**config.mk**
```make
export PLATFORM = asap7
export DESIGN_NAME = instr_encoder_flat
export DESIGN_NICKNAME = d
export VERILOG_FILES = /design/src/rtl/instr_encoder_if.sv /design/src/rtl/instr_encoder.sv /design/src/flat_wrapper.sv
export SDC_FILE = /design/constraint.sdc
export NUM_CORES = 1
export LEC_CHECK = 0
export ABC_AREA = 1
export ABC_CLOCK_PERIOD_IN_PS = 635
export BUFFER_PORTS_ARGS = -buffer_cell BUFx2_ASAP7_75t_R
export CAP_MARGIN = 25
export CORE_ASPECT_RATIO = 1.1
export CORE_MARGIN = 1
export CORE_UTILIZATION = 40
export CORNER = WC
export CTS_BUF_LIST = BUFx8_ASAP7_75t_R
export CTS_CLUSTER_SIZE = 28
export DETAILED_ROUTE_END_ITERATION = 8
export GPL_TIMING_DRIVEN = 0
export PLACE_DENSITY = 0.65
export SYNTH_ARGS = -nofsm -noshare
export SYNTH_HDL_FRONTEND = slang
export SYNTH_SLANG_ARGS = --single-unit
```
**constraint.sdc**
```tcl
# times in ps, capacitances in fF
create_clock -name clk -period 635 [get_ports clk]
set_clock_uncertainty 15 [all_clocks]
set_input_delay 127 -clock clk [delete_from_list [all_inputs] [get_ports clk]]
set_output_delay 127 -clock clk [all_outputs]
set_load 5 [all_outputs]
```
**src/rtl/instr_encoder_if.sv**
```systemverilog
// Purpose: operation-in / instruction-out handshake bundle for instr_encoder.
// Ports (as signals):
//   in_valid/in_ready  - operation transfer handshake
//   in_kind, in_funct3, in_alt, in_rd, in_rs1, in_rs2, in_imm - decoded operation
//   out_valid/out_ready - instruction word transfer handshake
//   out_instr, out_err  - encoded word and its error qualifier
// Modports: slave = encoder side, master = producer/consumer side.
interface instr_encoder_if;
  logic        in_valid;
  logic        in_ready;
  logic [3:0]  in_kind;
  logic [2:0]  in_funct3;
  logic        in_alt;
  logic [4:0]  in_rd;
  logic [4:0]  in_rs1;
  logic [4:0]  in_rs2;
  logic [31:0] in_imm;
  logic        out_valid;
  logic        out_ready;
  logic [31:0] out_instr;
  logic        out_err;

  modport slave (
    input  in_valid, in_kind, in_funct3, in_alt, in_rd, in_rs1, in_rs2, in_imm,
    input  out_ready,
    output in_ready, out_valid, out_instr, out_err
  );

  modport master (
    output in_valid, in_kind, in_funct3, in_alt, in_rd, in_rs1, in_rs2, in_imm,
    output out_ready,
    input  in_ready, out_valid, out_instr, out_err
  );
endinterface

```
**src/rtl/instr_encoder.sv**
```systemverilog
// Purpose: encode one decoded RV32I operation per transfer into a 32-bit
// instruction word, with a one-deep registered output stage. The LI
// pseudo-op expands to LUI (+ ADDI when the low part is non-zero).
// Ports:
//   clk   - clock, rising edge
//   reset - synchronous active-high reset
//   bus   - instr_encoder_if.slave: operation in, instruction word out
module instr_encoder #(
  parameter logic [31:0] NOP_WORD = 32'h0000_0013
) (
  input  logic            clk,
  input  logic            reset,
  instr_encoder_if.slave  bus
);

  localparam logic [3:0] K_OP     = 4'd0;
  localparam logic [3:0] K_OP_IMM = 4'd1;
  localparam logic [3:0] K_LOAD   = 4'd2;
  localparam logic [3:0] K_STORE  = 4'd3;
  localparam logic [3:0] K_BRANCH = 4'd4;
  localparam logic [3:0] K_JAL    = 4'd5;
  localparam logic [3:0] K_JALR   = 4'd6;
  localparam logic [3:0] K_LUI    = 4'd7;
  localparam logic [3:0] K_AUIPC  = 4'd8;
  localparam logic [3:0] K_LI     = 4'd9;

  localparam logic [6:0] OPC_OP     = 7'b0110011;
  localparam logic [6:0] OPC_OP_IMM = 7'b0010011;
  localparam logic [6:0] OPC_LOAD   = 7'b0000011;
  localparam logic [6:0] OPC_STORE  = 7'b0100011;
  localparam logic [6:0] OPC_BRANCH = 7'b1100011;
  localparam logic [6:0] OPC_JAL    = 7'b1101111;
  localparam logic [6:0] OPC_JALR   = 7'b1100111;
  localparam logic [6:0] OPC_LUI    = 7'b0110111;
  localparam logic [6:0] OPC_AUIPC  = 7'b0010111;

  localparam logic [6:0] F7_ALT = 7'b0100000;

  typedef enum logic {ST_IDLE, ST_LI_LO} state_e;

  state_e      state_q, state_d;
  logic        out_valid_q, out_valid_d;
  logic [31:0] out_instr_q, out_instr_d;
  logic        out_err_q, out_err_d;
  logic [31:0] pend_q, pend_d;

  logic        slot_free;
  logic        in_ready_c;
  logic        accept;

  logic [31:0] enc_word;
  logic        enc_err;
  logic        enc_two;
  logic [31:0] enc_pend;
  logic        fit12;
  logic        fit13;
  logic        fit21;
  logic [19:0] li_hi;
  logic [31:0] imm;

  // Combinational encoder for the presented operation.
  always_comb begin
    enc_word = NOP_WORD;
    enc_err  = 1'b0;
    enc_two  = 1'b0;
    enc_pend = '0;
    imm      = bus.in_imm;
    // Signed-range tests: the top bits must all equal the field's sign bit.
    fit12    = (&imm[31:11]) || !(|imm[31:11]);
    fit13    = (&imm[31:12]) || !(|imm[31:12]);
    fit21    = (&imm[31:20]) || !(|imm[31:20]);
    // Round up so that the sign-extended ADDI low part restores the value.
    li_hi    = 20'((imm + 32'h0000_0800) >> 12);
    case (bus.in_kind)
      K_OP: begin
        enc_word = {bus.in_alt ? F7_ALT : 7'b0, bus.in_rs2, bus.in_rs1,
                    bus.in_funct3, bus.in_rd, OPC_OP};
      end
      K_OP_IMM: begin
        if (bus.in_funct3 == 3'b001 || bus.in_funct3 == 3'b101) begin
          enc_word = {(bus.in_funct3 == 3'b101 && bus.in_alt) ? F7_ALT : 7'b0,
                      imm[4:0], bus.in_rs1, bus.in_funct3, bus.in_rd, OPC_OP_IMM};
          enc_err  = |imm[31:5];
        end else begin
          enc_word = {imm[11:0], bus.in_rs1, bus.in_funct3, bus.in_rd, OPC_OP_IMM};
          enc_err  = !fit12;
        end
      end
      K_LOAD: begin
        enc_word = {imm[11:0], bus.in_rs1, bus.in_funct3, bus.in_rd, OPC_LOAD};
        enc_err  = !fit12;
      end
      K_STORE: begin
        enc_word = {imm[11:5], bus.in_rs2, bus.in_rs1, bus.in_funct3, imm[4:0], OPC_STORE};
        enc_err  = !fit12;
      end
      K_BRANCH: begin
        enc_word = {imm[12], imm[10:5], bus.in_rs2, bus.in_rs1, bus.in_funct3,
                    imm[4:1], imm[11], OPC_BRANCH};
        enc_err  = !fit13 || imm[0];
      end
      K_JAL: begin
        enc_word = {imm[20], imm[10:1], imm[11], imm[19:12], bus.in_rd, OPC_JAL};
        enc_err  = !fit21 || imm[0];
      end
      K_JALR: begin
        enc_word = {imm[11:0], bus.in_rs1, 3'b000, bus.in_rd, OPC_JALR};
        enc_err  = !fit12;
      end
      K_LUI: begin
        enc_word = {imm[31:12], bus.in_rd, OPC_LUI};
        enc_err  = |imm[11:0];
      end
      K_AUIPC: begin
        enc_word = {imm[31:12], bus.in_rd, OPC_AUIPC};
        enc_err  = |imm[11:0];
      end
      K_LI: begin
        if (fit12) begin
          enc_word = {imm[11:0], 5'd0, 3'b000, bus.in_rd, OPC_OP_IMM};
        end else begin
          enc_word = {li_hi, bus.in_rd, OPC_LUI};
          enc_two  = |imm[11:0];
          enc_pend = {imm[11:0], bus.in_rd, 3'b000, bus.in_rd, OPC_OP_IMM};
        end
      end
      default: begin
        enc_word = NOP_WORD;
        enc_err  = 1'b1;
      end
    endcase
  end

  // State register.
  always_ff @(posedge clk) begin
    if (reset) state_q <= ST_IDLE;
    else       state_q <= state_d;
  end

  // Next-state logic.
  always_comb begin
    state_d = state_q;
    case (state_q)
      ST_IDLE:  if (accept && enc_two) state_d = ST_LI_LO;
      ST_LI_LO: if (slot_free)         state_d = ST_IDLE;
      default:  state_d = ST_IDLE;
    endcase
  end

  // Handshake and output-stage next values.
  always_comb begin
    slot_free   = !out_valid_q || bus.out_ready;
    in_ready_c  = (state_q == ST_IDLE) && slot_free;
    accept      = bus.in_valid && in_ready_c;
    out_valid_d = out_valid_q && !bus.out_ready;
    out_instr_d = out_instr_q;
    out_err_d   = out_err_q;
    pend_d      = pend_q;
    if (state_q == ST_LI_LO) begin
      if (slot_free) begin
        out_valid_d = 1'b1;
        out_instr_d = pend_q;
        out_err_d   = 1'b0;
        pend_d      = '0;
      end
    end else if (accept) begin
      out_valid_d = 1'b1;
      out_instr_d = enc_word;
      out_err_d   = enc_err;
      if (enc_two) pend_d = enc_pend;
    end
  end

  // Output stage and pending ADDI register.
  always_ff @(posedge clk) begin
    if (reset) begin
      out_valid_q <= 1'b0;
      out_instr_q <= '0;
      out_err_q   <= 1'b0;
      pend_q      <= '0;
    end else begin
      out_valid_q <= out_valid_d;
      out_instr_q <= out_instr_d;
      out_err_q   <= out_err_d;
      pend_q      <= pend_d;
    end
  end

  assign bus.in_ready  = in_ready_c;
  assign bus.out_valid = out_valid_q;
  assign bus.out_instr = out_instr_q;
  assign bus.out_err   = out_err_q;

endmodule

```
**src/flat_wrapper.sv**
```systemverilog
// flat-port wrapper written by rule: the top's interface ports become plain ports
module instr_encoder_flat 
#(
  parameter logic [31:0] NOP_WORD = 32'h0000_0013
)
  (clk, reset, bus_in_valid, bus_in_kind, bus_in_funct3, bus_in_alt, bus_in_rd, bus_in_rs1, bus_in_rs2, bus_in_imm, bus_out_ready, bus_in_ready, bus_out_valid, bus_out_instr, bus_out_err);
  instr_encoder_if bus_i ();
  input  logic clk;
  input  logic reset;
  input wire logic [$bits(bus_i.in_valid)-1:0] bus_in_valid;
  input wire logic [$bits(bus_i.in_kind)-1:0] bus_in_kind;
  input wire logic [$bits(bus_i.in_funct3)-1:0] bus_in_funct3;
  input wire logic [$bits(bus_i.in_alt)-1:0] bus_in_alt;
  input wire logic [$bits(bus_i.in_rd)-1:0] bus_in_rd;
  input wire logic [$bits(bus_i.in_rs1)-1:0] bus_in_rs1;
  input wire logic [$bits(bus_i.in_rs2)-1:0] bus_in_rs2;
  input wire logic [$bits(bus_i.in_imm)-1:0] bus_in_imm;
  input wire logic [$bits(bus_i.out_ready)-1:0] bus_out_ready;
  output wire logic [$bits(bus_i.in_ready)-1:0] bus_in_ready;
  output wire logic [$bits(bus_i.out_valid)-1:0] bus_out_valid;
  output wire logic [$bits(bus_i.out_instr)-1:0] bus_out_instr;
  output wire logic [$bits(bus_i.out_err)-1:0] bus_out_err;
  assign bus_i.in_valid = bus_in_valid;
  assign bus_i.in_kind = bus_in_kind;
  assign bus_i.in_funct3 = bus_in_funct3;
  assign bus_i.in_alt = bus_in_alt;
  assign bus_i.in_rd = bus_in_rd;
  assign bus_i.in_rs1 = bus_in_rs1;
  assign bus_i.in_rs2 = bus_in_rs2;
  assign bus_i.in_imm = bus_in_imm;
  assign bus_i.out_ready = bus_out_ready;
  assign bus_in_ready = bus_i.in_ready;
  assign bus_out_valid = bus_i.out_valid;
  assign bus_out_instr = bus_i.out_instr;
  assign bus_out_err = bus_i.out_err;
  instr_encoder #(.NOP_WORD(NOP_WORD)) u_core (.clk(clk), .reset(reset), .bus(bus_i));
endmodule
```
After elaboration in Yosys (flattened, before gate mapping). Index checks and enable logic that the tools add are counted.

Bitwise operators: 1. Equality and inequality tests: 12. Multiplexer cells: 27. $add $sub $neg: 1. Reduce and logical (&&, ||, !) cells: 36.

Operators by type and width (count): two-way mux 32 bit (11); case mux 32 bit (10 select lines) (1); adder 32 x 12 -> 32 bit (second input constant) (1); OR reduction 27 bit (1); OR reduction 12 bit (2); AND reduction 21 bit (1); OR reduction 21 bit (1); AND reduction 20 bit (1); OR reduction 20 bit (1); equality test 4 x 3 -> 1 bit (second input constant) (4); two-way mux 6 bit (2); AND reduction 12 bit (1); two-way mux 1 bit (11); equality test 4 x 2 -> 1 bit (second input constant) (2); equality test 4 bit (second input constant) (2); zero test 1 bit (8); logical OR 1 bit (7); case mux 1 bit (6 select lines) (1); logical AND 1 bit (5); equality test 4 x 1 -> 1 bit (second input constant) (1); zero test 4 bit (1); nonzero test 2 bit (2); OR reduction 2 bit (2); equality test 3 x 1 -> 1 bit (second input constant) (1); 7 further kinds (7).

Output and inout bits: 35. Register bits after elaboration: 67.

Logic depth before layout (Yosys ltp).
Word-level depth: 8. Gate-level depth with buffers: 12. Depth with buffers taken out: 11.

Worst setup path before layout. Ideal clock, no wire load.

Kind: input -> register. Start point: in bus_in_imm[22]. End point: reg u_core.pend_q[21]. Cell stages on the path: 11. Arrival time: 499.8 ps. Path slack: 90.3 ps. Required time: 590.1 ps. Cells stage by stage: BUFx3 -> NOR2x1 -> NAND2x1 -> NOR2x1 -> NAND3x1 -> NAND3x2 -> NOR2x1 -> AOI21x1 -> BUFx6f -> NAND2x1 -> AOI21x1.

Word-level cells in the longest chain between the ends: 8. Elaborated cells between the ends (all ways): 13. Those cells by class: mux (7); reduce/logical (6).

RTL lines: start: declaration (RTL line flat_wrapper.sv:17) `input wire logic [$bits(bus_i.in_imm)-1:0] bus_in_imm;`; OR reduction 21 bit (RTL line instr_encoder.sv:69) `fit12 = (&imm[31:11]) || !(|imm[31:11]);`; zero test 1 bit (RTL line instr_encoder.sv:69); logical OR 1 bit (*) (RTL line instr_encoder.sv:69); two-way mux 32 bit (RTL line instr_encoder.sv:119) `if (fit12) begin`; two-way mux 32 bit (RTL line instr_encoder.sv:74) `case (bus.in_kind)`; two-way mux 32 bit (RTL line instr_encoder.sv:170) `if (enc_two) pend_d = enc_pend;`; two-way mux 32 bit (RTL line instr_encoder.sv:166) `end else if (accept) begin`; two-way mux 32 bit (RTL line instr_encoder.sv:159) `if (state_q == ST_LI_LO) begin`; end signal: assignment (RTL line instr_encoder.sv:185) `pend_q <= pend_d;`; end: declaration (RTL line instr_encoder.sv:45) `logic [31:0] pend_q, pend_d;`.

Mark *: on every way between the ends. The rest lies on a longest branch, timed or not. The select of a mux whose other input is x is not followed. A chain may end at the register's enable or synchronous reset.

Worst setup path in the final report.
Start point: in bus_in_kind[1]. End point: reg u_core.pend_q[29].

Word-level cells in the longest chain between the ends: 5. Elaborated cells between the ends (all ways): 8. Those cells by class: eq/ne (1); mux (5); reduce/logical (2).

RTL lines: start: declaration (RTL line flat_wrapper.sv:11) `input wire logic [$bits(bus_i.in_kind)-1:0] bus_in_kind;`; equality test 4 bit (*) (RTL line instr_encoder.sv:74); two-way mux 32 bit (RTL line instr_encoder.sv:74); two-way mux 32 bit (RTL line instr_encoder.sv:170); two-way mux 32 bit (RTL line instr_encoder.sv:166); two-way mux 32 bit (RTL line instr_encoder.sv:159).

Marks and branches as above.

==> impl_metrics.toml <==
[status]
status = "finished clean"

[timing]
final_max_slew_viol_count = 0
slew_headroom = 0.448
finalHoldViolCount = 0
fin_crit_ps = 560
setup_slack_ps = 74.9
worstMarginPinSlew_ps = 177
rsz0062_at_grt = "no"
max_freq_ghz = 1.79
tns_ps = 0
setup_violations = 0
hold_ws_ps = 76.6
min_period_over_period = 0.882

[worst_setup_path]
critPathMaxStageDelay_ps = 76
crit_chain = "BUFx2 -> INVx2 -> AND3x2 -> NAND2x2 -> INVx2 -> NAND3x2 -> NOR2x1 -> AOI21x1 -> BUFx6f -> NAND2x1 -> AOI21x1"
worstSetupStartpointType = "input pin"
cpMaxStageDelayCell = "AOI21x1"
end_kind = "flip-flop"
path_class = "input pin to flip-flop"
critPathArrivalTime_ps = 592
required_ps = 667
crit_fanout = 10

[drt]
first_iter_violations = 34
viasPerCell = 6.52
dr_wl_m3_um = 752
drtAntennaViolNets = 0
drc_errors = 0
top_layer_used = "M5"
totalWireLength_um = 1520
routed-wl-m4_um = 140
m2_length_um = 566
post_drt_wl_per_cell_um = 1.98
vias = 5001
firstDrtPassIters = 4

[synthesis]
syn_area_um2 = 64.0
syn_avg_cell_area_um2 = 0.110
synth_area_leaders = "DFFHQNx1 24%, NAND2x1 13%, AOI21x1 12%, AO21x1 7.7%, NOR2x1 7.7%"
synth_top_area_cell = "DFFHQNx1"
syn-instance-count = 582
ys_warn_count = 1
async_flop_share = 0
synthFlopType = "DFFHQNx1"
synth_top_area_frac = 0.237
ys_seq_area_frac = 0.237
syn_nets = 641
ys_types = 34
ys_ff_latch = 52

[cts]
cts_resized = 0
cts_buffer_depth = 2
cts_hold_buf = 0
cts.sinks = 52
clock_latency_ps = 71
cts_inserted_buffers = 5
cts_root_buf = "BUFx8"
htreeDepth = 2
clkTransAtPathRegs_ps = 27
cts_setup_buffers = 0
tritoncts = "done"

[grt]
grt_pass1_wl_um = 2440
grtUsageTotal = 0.0893
grt_max_degree = 17
grt-ovfl-total = 0
grt_pass1_vias = 4894

[floorplan]
dieArea_um2 = 215
die_h_um = 15.3
die_x_um = 14.1
ios = 94
rows = 48
start_util = 0.412
coreArea_um2 = 155

[placed_design]
place_hpwl_um = 1290
finalWeightedCongestion = 0.561
io_buffer_count = 81
dpl.cell_count = 759
place_worst_setup_slack_ps = 6.08

[min_path]
min-delay-path-class = "input pin to flip-flop"

[power]
p_leak_uw = 0.843
power_density_nw_per_um2 = 2650
vdd_drop_max_mv = 1.08

[cells_and_area]
fin_nets = 729
fin_cells = 767
n_antenna_cell = 0
drive_gt1_frac = 0.262
area_delta_synth_final_pct = 15.3

[flow_run]
maxCapViolations = 0
-- worst paths after layout --
check,startpoint,to,slack (ps),cells after the start
max reg2reg,u_core.state_q$_SDFF_PP0_,u_core.pend_q[25]$_SDFFE_PP0P_,116,11
min,bus_in_valid,u_core.bus.out_valid$_SDFF_PP0_,77,3
max,bus_in_kind[1],u_core.pend_q[29]$_SDFFE_PP0P_,75,11
min reg2reg,u_core.pend_q[23]$_SDFFE_PP0P_,u_core.bus.out_instr[23]$_SDFFE_PP0P_,83,2
-- logic make-up after synthesis --
group                  after synthesis  share of synthesized area
flip-flops                          52                      0.237
XOR/XNOR                             8                     0.0201
AND/OR/NAND/NOR                    209                      0.311
buffers and inverters              123                      0.108
AO/OA/AOI/OAI                      190                      0.325
-- cell usage after synthesis, types with 2 or more instances --
cell / count
OR3x1: 3
INVx2: 5
OA21x2: 10
AO32x1: 2
BUFx6f: 4
INVx1: 86
DFFHQNx1: 52
XOR2x2: 6
NAND2x2: 4
AND3x1: 12
AOI22x1: 3
NOR2x1: 56
OAI21x1: 41
AO22x1: 8
NOR2x2: 3
OR4x1: 2
NAND2x1: 94
AND2x2: 22
XNOR2x2: 2
AOI21x1: 67
BUFx3: 9
NAND3x1: 9
AO21x1: 56
BUFx2: 16
-- layer usage --
| metal | vias to the layer above | track usage |
|---|---|---|
| M7 | - | 0 |
| M3 | 274 | 0.187 |
| M5 | 0 | 0.0247 |
| M4 | 51 | 0.0215 |
| M1 | 2038 | - |
| M6 | 0 | 0 |
| M2 | 2638 | 0.198 |
-- per-stage QoR --
step | power [µW] | util | cell area [µm²]
6_report | 195 | 0.475 | 73.8
2_1_floorplan | 133 | - | 64.0
4_1_cts | 197 | 0.475 | 73.8
3_3_place_gp | 150 | 0.468 | 72.7
5_1_grt | 202 | 0.475 | 73.8
3_5_place_dp | 150 | 0.468 | 72.7
-- flip-flops by register name, summed over array words and instances, names as in the netlist --
name and flops:
u_core.bus.out_valid 1, u_core.bus.out_instr 31, u_core.pend_q 18, u_core.state_q 1, u_core.bus.out_err 1
-- cell type report --
| cell class | count | area (µm²) |
|---|---|---|
| clock buffers | 5 | 0.875 |
| fillers | 884 | 81.6 |
| inverters | 92 | 4.13 |
| well taps | 96 | 2.80 |
| clock inverters | 3 | 0.219 |
| multi-input cells | 407 | 41.9 |
| repair buffers | 81 | 5.90 |
| flip-flops and latches | 52 | 15.2 |
| plain buffers | 31 | 2.77 |
-- report_power, final --
part	internal, µW	switching [µW]	total, µW
logic	23.9	38.9	63.5
clock network	22.5	25.9	48.4
registers	81.5	1.94	83.6
-- critical path, delay by kind of cell --
family / cells / cell delay [ps]
AOI/OAI and AO/OA: 2 / 95
buffers and inverters: 4 / 176
and+or+nand+nor: 5 / 186
-- layout by cell type, fill, tap and decap left out, types with 10 or more instances in the layout --
cell,netlist,layout
BUFx2,16,97
NAND2x1,94,94
INVx1,86,86
AOI21x1,67,67
NOR2x1,56,56
AO21x1,56,56
DFFHQNx1,52,52
OAI21x1,41,41
AND2x2,22,22
AND3x1,12,12
OA21x2,10,10
Note: power is estimated with default switching activity, not from simulation.
